**config.mk**
```make
export PLATFORM = ihp-sg13g2
export DESIGN_NAME = hs65_gs_cell_bank
export DESIGN_NICKNAME = d
export VERILOG_FILES = /design/src/rtl/hs65_gs_cell_bank.sv
export SDC_FILE = /design/constraint.sdc
export NUM_CORES = 1
export LEC_CHECK = 0
export BUFFER_PORTS_ARGS = -buffer_cell sg13g2_buf_2
export CAP_MARGIN = 15
export CORE_MARGIN = 20
export CORE_UTILIZATION = 57
export DETAILED_ROUTE_END_ITERATION = 10
export PLACE_DENSITY = 0.86
export SYNTH_ARGS = -nofsm -noshare
export SYNTH_HDL_FRONTEND = slang
export SYNTH_SLANG_ARGS = --single-unit
export TNS_END_PERCENT = 20
```
**constraint.sdc**
```tcl
create_clock -name clk -period 2.85 [get_ports clk]
set_clock_uncertainty 0.05 [all_clocks]
set_input_delay 0.285 -clock clk [delete_from_list [all_inputs] [get_ports clk]]
set_output_delay 0.285 -clock clk [all_outputs]
set_load 0.05 [all_outputs]
```
**src/rtl/hs65_gs_cell_bank.sv**
```systemverilog
// rtl/hs65_gs_cell_bank.sv - HS65 GS AND3ABC / AO222 / AOI13 cells with registered copies and toggle counters
module hs65_gs_cell_bank #(
    parameter int CNT_W = 8
) (
    input  logic             clk,
    input  logic             rst,
    input  logic             cnt_clr,
    input  logic             and3_a,
    input  logic             and3_b,
    input  logic             and3_c,
    output logic             and3_z,
    output logic             and3_zq,
    output logic [CNT_W-1:0] and3_tog,
    input  logic             ao222_a,
    input  logic             ao222_b,
    input  logic             ao222_c,
    input  logic             ao222_d,
    input  logic             ao222_e,
    input  logic             ao222_f,
    output logic             ao222_z,
    output logic             ao222_zq,
    output logic [CNT_W-1:0] ao222_tog,
    input  logic             aoi13_a,
    input  logic             aoi13_b,
    input  logic             aoi13_c,
    input  logic             aoi13_d,
    output logic             aoi13_z,
    output logic             aoi13_zq,
    output logic [CNT_W-1:0] aoi13_tog
);

    localparam logic [CNT_W-1:0] CNT_MAX = '1;

    logic [2:0]       z_vec;
    logic [2:0]       zq_vec;
    logic [CNT_W-1:0] tog_q [3];

    assign and3_z  = ~and3_a & ~and3_b & ~and3_c;
    assign ao222_z = (ao222_a & ao222_b) | (ao222_c & ao222_d) | (ao222_e & ao222_f);
    assign aoi13_z = ~((aoi13_a & aoi13_b & aoi13_c) | aoi13_d);

    assign z_vec = {aoi13_z, ao222_z, and3_z};

    always_ff @(posedge clk) begin
        if (rst) begin
            zq_vec <= '0;
        end else begin
            zq_vec <= z_vec;
        end
    end

    // A toggle is counted on the edge where the register is about to change.
    always_ff @(posedge clk) begin
        for (int i = 0; i < 3; i++) begin
            if (rst || cnt_clr) begin
                tog_q[i] <= '0;
            end else if ((z_vec[i] != zq_vec[i]) && (tog_q[i] != CNT_MAX)) begin
                tog_q[i] <= tog_q[i] + 1'b1;
            end
        end
    end

    assign and3_zq   = zq_vec[0];
    assign ao222_zq  = zq_vec[1];
    assign aoi13_zq  = zq_vec[2];
    assign and3_tog  = tog_q[0];
    assign ao222_tog = tog_q[1];
    assign aoi13_tog = tog_q[2];

endmodule

```
; ---- After elaboration in Yosys (flattened, before gate mapping)
; Memories as Yosys holds them, arrays and structs flattened.
; Index checks and enable logic that the tools add are counted.
[op_classes]
eq_ne = 6
n_reduce_logical = 4
bitwise = 17
mux = 14
n_addsub = 3
[op_table]
columns = cell, n
row1 = 8-bit by 1-bit adder with 8-bit output (second input constant), 3
row2 = 8-bit two-way mux, 3
row3 = 8-bit inequality test (second input constant), 3
row4 = 1-bit two-way mux, 11
row5 = 1-bit bitwise AND, 7
row6 = 1-bit OR, 6
row7 = 1-bit NOT, 4
row8 = 1-bit logical AND, 3
row9 = 1-bit inequality test, 3
row10 = 1-bit logical OR, 1
[totals]
mem_bits_rw = 24
regBits = 3
mem_count = 1
elab_cells = 46
[memory_table]
columns = memory, words, width, rd, rd_clocked_by_memory_dff, write_ports, line
row1 = tog_q, 3, 8, 3, 0, 3, 36  ; logic [CNT_W-1:0] tog_q [3];

; ---- Depth between registers and ports, before layout
; Gate-level depths: netlist of run 1.
[depth]
word_depth = 10
depth_mapped = 4
depth_no_buf = 4

; ---- Worst setup path before layout of run 1
; No wires, ideal clock.
[synth_timing]
path_type = input -> register
startpoint = input and3_c
endpoint = memory tog_q[0][3]
setup_time_ns = 0.118
cell_stages = 4
t_required_ns = 2.682
t_arrival_ns = 1.270
setup_slack_ns = 1.412
cell_sequence = nor3_2 > xor2_1 > nand3_1 > mux2_1
[synth_rtl]
columns = element, line
row1 = from (decl), 10  ; input logic and3_c,
row2 = to (decl), 36

==> impl_results.md, run 1 <==
- Die Ht: between 100 and 150 um
- Wirelength per Cell: 22.9 um
- TritonCTS clock tree: built
- VDD IR max: 2.49 mV
- Int Power: 0.601 mW
- Count leader, synth: dfrbpq_1
- Maxcap violations: 0
- N_taps: 0
- Initial DRT Pass Iterations: 4
- Critical-path cell list: buf_2, nor2_1, buf_1, nand2_1, or4_1, a22oi_1
- Leading area contributor after synthesis: dfrbpq_1
- Fmax: 0.842 GHz
- RSZ-0062 raised after global routing: false
- Share of cells above drive strength 1: 0.198
- Setup TNS: 0 ps
- Starting Density: 0.625
- Power Dens Cells: roughly 210 nW/um2
- TritonCTS Sinks: 27
- Clock power share: 0.198
- Most frequent cells after synthesis: dfrbpq_1, nand2_1, a21oi_1, inv_1
- Max Root-Sink Buffers: 2
- H-Tree Depth: 2
- Synth top area share: 0.470
- Cts repair resizes: 0
- Arr. time, crit path: approximately 1200 ps
- Reg power frac: 0.717
- CP max stage delay: 230 ps
- Setup bufs post-CTS: 0
- Critical Path Slowest Stage Cell: nor2_1
- Synth top area cells: dfrbpq_1, a21oi_1, nand2_1, and4_1, a221oi_1
- Clock buffer count from CTS: 5
- Worst Hold Class: primary input to flip-flop
- Post-Syn Instances: 180
- Final worst-path cycle share: 0.417
- ANT nets after route: 0
- # DRC: 0
- DR iter-0 viols: 155
- Final wirelength: 5.91 mm
- Post-route cell area: 3500 um2
- Pins Over Slew Limit: 0
- Status: completed
- Dpl cell area: 3420 um2
- Root Driver: buf_4
- Port Buffers: 45
- Tot GR Track Use: 0.0670
- CTS Hold Bufs: 0
- Die area: 12200 um2
- Final HPWL DP: 4.62 mm
- Switching portion of total power: 0.172
- Dominant synthesized flop cell: dfrbpq_1
- Via count: 1561
- Ports: 46
- Relative slew margins: 0.865
- Rows: 17
- Core Area: 4500 um2
- Final hold vios: 0
- Leakage power: 79.3 nW
- Via count of the first global-routing pass: 1500
- Syn. warnings: 1
- Ant. Diodes: 0
- Overflow after GRT: 0
- First-pass GRT wire length: 9.32 mm
- Critical Path Sink Type: flip-flop
- Design Power: 0.725 mW
- Mapped Area: 2820 um2
- #FFs+latches synth: 27
- Switching power: between 0.1 and 0.15 mW
- Final Setup Violations: 0
- Placer Congestion: 0.549
- Seq/Total Area, Yosys: 0.470
- Max-fanout violation count: 0
- Tmin final: 1190 ps
- Distinct cells, synth: 26
- Vias/cell: between 6 and 7
- Area grow syn2layout: 24.2%
- Die X-Extent: 110 um
- Syn Area/Cell: around 16 um2
- CP required: 2860 ps
- Initial antenna violation count: 0
- Clock Latency Late Sink: 190 ps
- Crit-path max FO: 8
- Crit start category: primary input
- Comb power frac: 0.085
- CP Class: primary input to flip-flop
- Clock-pin slew on the worst setup and hold paths: approximately 50 ps
- Worst-margin pin slew: 338 ps
- Nets: 275
- Largest net degree at the start of global routing: 9
==> through the flow <==
| step | util | worst slack, ps | hold WS [ps] | std cells |
|---|---|---|---|---|
| 6_report | 0.777 | 1660 | 204 | 258 |
| 5_1_grt | 0.777 | 1610 | 200 | 258 |
| 4_1_cts | 0.777 | 1670 | 194 | 258 |
| 3_5_place_dp | 0.759 | 1470 | 281 | 252 |
| 3_3_place_gp | 0.759 | 1470 | 263 | 252 |
| 2_1_floorplan | - | 1410 | 288 | 206 |
==> power by group through the flow <==
stage	Sequential (mW)	Combinational [mW]	Clock, mW
3_3_place_gp	0.527	0.0583	0
3_5_place_dp	0.527	0.0600	0
2_1_floorplan	0.534	0.0313	0
6_report	0.520	0.0614	0.144
5_1_grt	0.520	0.0667	0.159
4_1_cts	0.520	0.0602	0.148
==> worst paths after layout <==
path / startpoint / endpoint / slack, ps / depth (start not counted)
min: aoi13_d / zq_vec[2]$_SDFF_PP0_ / 200 / 2
max reg2reg: tog_q[1][1]$_SDFFCE_PN0P_ / tog_q[1][6]$_SDFFCE_PN0P_ / 1670 / 3
max: rst / tog_q[1][5]$_SDFFCE_PN0P_ / 1660 / 6
min reg2reg: tog_q[1][5]$_SDFFCE_PN0P_ / tog_q[1][5]$_SDFFCE_PN0P_ / 290 / 2
==> cell families (layout without fill, tap and decap cells) <==
kind of cell / after synthesis / count (layout) / share of synthesized area
simple gates: 89 / 89 / 0.304
compound gates: 40 / 40 / 0.148
flops: 27 / 27 / 0.470
buf+inv: 16 / 68 / 0.0335
mux: 5 / 5 / 0.0322
xor+xnor: 2 / 2 / 0.0103
other cells: 1 / 27 / 0.00258
==> registers in the layout, summed over array words and instances (netlist names) <==
name,cells
tog_q,24
zq_vec,3
==> cells in the final DEF, fill, tap and decap left out, types with 6 or more instances in the layout <==
master,instances
and4_1,8
and2_1,11
a21oi_1,16
nor2_1,9
dfrbpq_1,27
o21ai_1,11
nand4_1,6
nor3_1,11
inv_1,13
buf_2,45
nand3_1,11
tiehi,27
nand2_1,18
a221oi_1,7
==> metal layers <==
| layer | global-route usage | vias up | wire length [um] |
|---|---|---|---|
| Metal2 | 0.174 | 687 | 3020 |
| Metal4 | 0.00471 | 0 | 322 |
| Metal5 | 0 | - | 0 |
| Metal3 | 0.0997 | 67 | 2570 |
| Metal1 | - | 807 | - |
==> critical path: cells and delay by family <==
kind	cells	cell delay (ps)
simple gates	3	510
buf+inv	2	310
compound gates	1	90
==> layout make-up <==
class	count	area, um2
fill	204	1010
timing repair buffer	50	445
multi-input combinational	136	1390
sequential	27	1320
clock buffer	5	72.6
inverter	12	65.3
tie	27	196
clock inverter	1	5.44
Note: power is estimated with default switching activity, not from simulation.
==> run 2, diff against run 1 <==
ABC_AREA = 1   (was unset)
CORE_UTILIZATION = 53   (was 57)
PLACE_DENSITY = 0.81   (was 0.86)
clock period = 1.1 ns   (was 2.85 ns; I/O delays follow)
==> impl_results.md, run 2 <==
- Via count of the first global-routing pass: 1414 (-5.7%)
- Metal2 GRT Util: 0.142 (-0.0317)
- Clock buffer count from CTS: 5 (unchanged)
- Most used routing layer: Metal2
- Largest net degree at the start of global routing: 9 (unchanged)
- Leading area contributor after synthesis: dfrbpq_1
- Pins Over Slew Limit: 0 (unchanged)
- Area grow syn2layout: 33.2%
- Filler cell count: 230 (+13%)
- Crit-path max FO: 8 (unchanged)
- Max FFs per register: 24 (unchanged)
- Crit start category: flip-flop
- First-pass GRT wire length: 8.30 mm (-11%)
- Status: completed
- Final hold vios: 0 (unchanged)
- CP Class: flip-flop to flip-flop
- Dominant synthesized flop cell: dfrbpq_1
- Root Driver: buf_4
- Final wirelength: 5.28 mm (-11%)
- Max Root-Sink Buffers: 2 (unchanged)
- Die X-Extent: 112 um (+1.2%)
- Synth top area share: 0.486 (+0.0166)
- Most frequent cells after synthesis: nand2_1, dfrbpq_1, nand3_1, nand4_1, nor2b_1
- Placer Congestion: 0.590 (+7.6%)
- TritonCTS Sinks: 27 (unchanged)
- Dpl cell area: 3420 um2 (about the same)
- Vias/cell: 4.94 (-18%)
- Largest reg by FF count: tog_q
- Overflow after GRT: 0 (unchanged)
- Final Setup Violations: 0 (unchanged)
- Worst-margin pin slew: 150 ps (-188 ps)
- Worst Hold Class: primary input to flip-flop
- Relative slew margins: 0.940 (+0.0750)
- Starting Density: 0.563 (-0.0626)
- Core Area: 4830 um2 (+7.3%)
- CP required: 1130 ps (-1730 ps)
- Die area: 12500 um2 (+2.5%)
- #FFs+latches synth: 27 (unchanged)
- Max-fanout violation count: 0 (unchanged)
- Leakage power: 94.7 nW (+19%)
- Syn Area/Cell: 14.9 um2 (-5.0%)
- Maxcap violations: 0 (unchanged)
- Port Buffers: 45 (unchanged)
- ANT nets after route: 0 (unchanged)
- Commonest non-fill, non-tap cell in the layout: buf_2
- Seq/Total Area, Yosys: 0.486 (+0.0166)
- Worst hold margin: 70.2 ps (-134 ps)
- VDD IR max: 4.92 mV (+98%)
- Ports: 46 (unchanged)
- RSZ-0062 raised after global routing: true
- Final HPWL DP: 4.15 mm (-10%)
- Nets: 299 (+8.7%)
- Most frequent cells in the layout: buf_2, nand2_1, nand3_1, tiehi, buf_1
- Initial antenna violation count: 0 (unchanged)
- Via count: 1404 (-10%)
- Synth top area cells: dfrbpq_1, nand2_1, nand3_1, nand4_1, nor2b_1
- Wirelength per Cell: 18.6 um (-19%)
- Clock-pin slew on the worst setup and hold paths: 50 ps (about the same)
- TritonCTS clock tree: built
- Share of cells above drive strength 1: 0.282 (+0.0840)
- Final worst-path cycle share: 0.962
- Power Dens Cells: 527 nW/um2 (+150%)
- N_taps: 0 (unchanged)
- Post-route cell area: 3620 um2 (+3.5%)
- Ant. Diodes: 0 (unchanged)
- Tmin final: between 1000 and 1500 ps
- # DRC: 0 (unchanged)
- Distinct cells, synth: 23 (-12%)
- Critical Path Sink Type: flip-flop
- H-Tree Depth: 2 (unchanged)
- DR iter-0 viols: 71 (-54%)
- Initial DRT Pass Iterations: 4 (unchanged)
- Largest regs: tog_q (24), zq_vec (3)
- Fmax: 0.945 GHz
- Count leader, synth: nand2_1
- Die Ht: 112 um (+1.2%)
- GR Util Metal3: 0.100 (+0.000614)
- Mapped Area: 2720 um2 (-3.4%)
- Arr. time, crit path: 1080 ps (-120 ps)
- Post-Syn Instances: 183 (+1.7%)
- Clock Latency Late Sink: 200 ps (about the same)
- Rows: 18 (+1)
- Tot GR Track Use: 0.0594 (-0.00767)
- Grt Metal4 use: 0 (-0.00471)
- Syn. warnings: 1 (unchanged)
## run 2: repair_timing
action | in CTS | in global routing
setup buffers | 0 | 9
endpoints found under the setup margin | 0 | 21
hold buffers | 2 | 0
endpoints found under the hold margin | 1 | 0
resized for setup | 0 | 2
## run 2: worst max-delay path, cell delays in order, from the launching register on
cell,delay (ps)
dfrbpq_2,210
nand3_1,110
nor3_2,140
nand4_1,140
nand2_2,130
nand3_1,110
nand2_1,50
## run 2: per-stage QoR
| step | total power, mW | cells | utilization | TNS, ps | setup slack, ps |
|---|---|---|---|---|---|
| floorplan | 1.47 | 209 | - | -229 | -16.5 |
| global placement | 1.52 | 265 | 0.708 | 0 | 63.6 |
| detailed placement | 1.52 | 265 | 0.708 | 0 | 37.8 |
| CTS | 1.92 | 275 | 0.734 | 0 | 16.3 |
| global route | 1.97 | 284 | 0.749 | -247 | -37.4 |
| finish | 1.91 | 284 | 0.749 | 0 | 42.2 |
## run 2: cell type report
type	count	area (um2)	share of cell area
clock inverter	1	5.44	0.00150
inverter	14	90.7	0.0251
timing repair buffer	70	611	0.169
multi-input combinational	138	1290	0.356
tie	27	196	0.0541
sequential	27	1340	0.370
clock buffer	7	87.1	0.0240
## run 2: metal layers
layer / share of wire / wire, um
Metal2: 0.52 / 2740
Metal3: 0.47 / 2490
Metal4: 0.0091 / 48
Metal5: 0 / 0
## run 2: power by group
part | switching (mW) | internal [mW] | total [mW]
clock | 0.206 | 0.191 | 0.397
sequential | 0.00647 | 1.34 | 1.35
combinational | 0.105 | 0.0563 | 0.162
## run 2: worst paths after layout
| kind | from | cells past startpoint | endpoint | slack [ps] |
|---|---|---|---|---|
| max | tog_q[1][1]$_SDFFCE_PN0P_ | 6 | tog_q[1][3]$_SDFFCE_PN0P_ | 40 |
| min | and3_b | 3 | zq_vec[0]$_SDFF_PP0_ | 70 |
| max reg2reg | tog_q[1][1]$_SDFFCE_PN0P_ | 6 | tog_q[1][3]$_SDFFCE_PN0P_ | 40 |
| min reg2reg | tog_q[2][7]$_SDFFCE_PN0P_ | 2 | tog_q[2][7]$_SDFFCE_PN0P_ | 260 |
## run 2: cells by family after synthesis
logic type      count (synthesis)  share of synthesized area
buf+inv                        17                     0.0420
compound gates                  9                     0.0300
other cells                     1                    0.00267
simple gates                  121                      0.396
xor+xnor                        8                     0.0427
flops                          27                      0.486
==> run 3, diff against run 2 <==
CAP_MARGIN = 20   (was 15)
CORE_ASPECT_RATIO = 1.25   (was unset)
==> impl_results.md, run 3 (synthesis gave the netlist of run 2 again) <==
- Tot GR Track Use: 0.0628 (+0.00339)
- Largest reg by FF count: tog_q
- Clock Latency Late Sink: 190 ps (about the same)
- Nets: 297 (-0.67%)
- Die Ht: 120 um (+7.6%)
- Pins Over Slew Limit: 0 (unchanged)
- Critical Path Slowest Stage Cell: dfrbpq_2
- Relative slew margins: 0.855 (-0.0853)
- Die area: 12500 um2 (+0.28%)
- Area grow syn2layout: 31.8%
- CP Class: flip-flop to flip-flop
- Placer Congestion: 0.491 (-17%)
- Leakage power: 95.0 nW (+0.28%)
- VDD IR max: 4.79 mV (-2.5%)
- Area occupied by multi-input gates: 1280 um2 (-0.56%)
- # DRC: 0 (unchanged)
- Share of cells above drive strength 1: 0.280 (-0.00155)
- Most frequent CP cell: inv_2
- Seq. cell area: 1340 um2 (unchanged)
- Initial DRT Pass Iterations: 4 (unchanged)
- Vias/cell: 5.15 (+4.2%)
- Delay-heaviest family, CP: simple AND/OR/NAND/NOR gates
- Commonest non-fill, non-tap cell in the layout: buf_2
- Buffers and inverters on the worst path: 3 (+3)
- ANT nets after route: 0 (unchanged)
- N_taps: 0 (unchanged)
- Filler cell count: 235 (+2.2%)
- Max-fanout violation count: 0 (unchanged)
- Tmin final: 1050 ps (-6.68 ps)
- Worst-margin pin slew: 364 ps (+214 ps)
- Largest regs: tog_q (24), zq_vec (3)
- Max FFs per register: 24 (unchanged)
- Fmax: 0.951 GHz (+0.64%)
- CP required: 1120 ps (about the same)
- CTS Hold Bufs: 0 (-2)
- First-pass GRT wire length: 8.58 mm (+3.4%)
- Final WS setup: 48.9 ps (+6.68 ps)
- CP max stage delay: 210 ps (about the same)
- Rows: 20 (+2)
- Setup TNS: 0 ps (unchanged)
- Crit-path max FO: 6 (-2)
- Die X-Extent: 104 um (-6.8%)
- Max Root-Sink Buffers: 2 (unchanged)
- Ant. Diodes: 0 (unchanged)
- Final Setup Violations: 0 (unchanged)
- H-Tree Depth: 2 (unchanged)
- Initial antenna violation count: 0 (unchanged)
- Starting Density: 0.564 (+0.000846)
- Clock buffer count from CTS: 5 (unchanged)
- Final HPWL DP: 4.35 mm (+4.7%)
- Port Buffers: 45 (unchanged)
- Clock-pin slew on the worst setup and hold paths: 50 ps (about the same)
- RSZ-0062 raised after global routing: true
- Critical Path Sink Type: flip-flop
- DR iter-0 viols: 83 (+17%)
- Critical-path cell list: inv_2, nor3_2, nand4_1, buf_2, inv_2, nand2_2, nand3b_1, nand2_1
- Final wirelength: 5.58 mm (+5.6%)
- Most frequent cells in the layout: buf_2, nand2_1, nand3_1, tiehi, buf_1
- Final worst-path cycle share: 0.956 (-0.00607)
- Arr. time, crit path: 1070 ps (about the same)
- Wirelength per Cell: 19.8 um (+6.4%)
- Final hold vios: 0 (unchanged)
- Status: completed
- Worst Hold Class: primary input to flip-flop
- Pre-CTS setup slack: 1.86 ps (-35.9 ps)
- Root Driver: buf_4
- Overflow after GRT: 0 (unchanged)
- Post-route cell area: 3580 um2 (-1.1%)
- TritonCTS clock tree: built
- Via count: 1453 (+3.5%)
- Power Dens Cells: 533 nW/um2 (+1.2%)
- Crit start category: flip-flop
- TritonCTS Sinks: 27 (unchanged)
- Largest net degree at the start of global routing: 9 (unchanged)
- Maxcap violations: 0 (unchanged)
- Core Area: 4830 um2 (-0.15%)
- Via count of the first global-routing pass: 1375 (-2.8%)
- Dpl cell area: 3450 um2 (+0.80%)
- Ports: 46 (unchanged)
## run 3: changes by cell type in the layout (fill, tap and decap cells not counted), sizes merged
cell / delta
dlygate4sd3: -2
## run 3: metrics by stage
| stage | hold slack (ps) | util | power (mW) | cells |
|---|---|---|---|---|
| 6_report | 11.5 | 0.742 | 1.91 | 282 |
| 5_1_grt | 8.47 | 0.742 | 1.96 | 282 |
| 3_5_place_dp | 216 | 0.715 | 1.52 | 269 |
| 3_3_place_gp | 212 | 0.715 | 1.52 | 269 |
| 2_1_floorplan | 116 | - | 1.47 | 209 |
| 4_1_cts | 4.72 | 0.736 | 1.92 | 278 |
## run 3: what timing repair did
item                                    CTS  global route
endpoints found under the setup margin    1             8
gates resized for setup                   0             2
setup buffers                             1             4
pin swaps                                 0             0
## run 3: layer usage
metal,up-vias,wire [um],track usage
Metal1,796,-,-
Metal2,625,3360,0.194
Metal3,32,2020,0.0749
Metal4,0,198,0
Metal5,-,0,0
## run 3: final cells by class
cell class,instances,share of cell area
flip-flops and latches,27,0.374
multi-input cells,138,0.358
repair buffers,68,0.161
tie cells,27,0.0547
inverters,14,0.0263
clock buffers,7,0.0243
clock inverters,1,0.00152
## run 3: path summary, 6_finish.rpt
check / startpoint / cells past startpoint / slack (ps) / endpoint
max: tog_q[0][3]$_SDFFCE_PN0P_ / 8 / 50 / tog_q[0][0]$_SDFFCE_PN0P_
min: rst / 2 / 10 / zq_vec[0]$_SDFF_PP0_
max reg2reg: tog_q[0][3]$_SDFFCE_PN0P_ / 8 / 50 / tog_q[0][0]$_SDFFCE_PN0P_
min reg2reg: tog_q[1][4]$_SDFFCE_PN0P_ / 2 / 260 / tog_q[1][4]$_SDFFCE_PN0P_
## run 3: report_power, final
part / internal (mW) / switching, mW
sequential: 1.34 / 0.00501
clock: 0.191 / 0.213
combinational: 0.0519 / 0.107
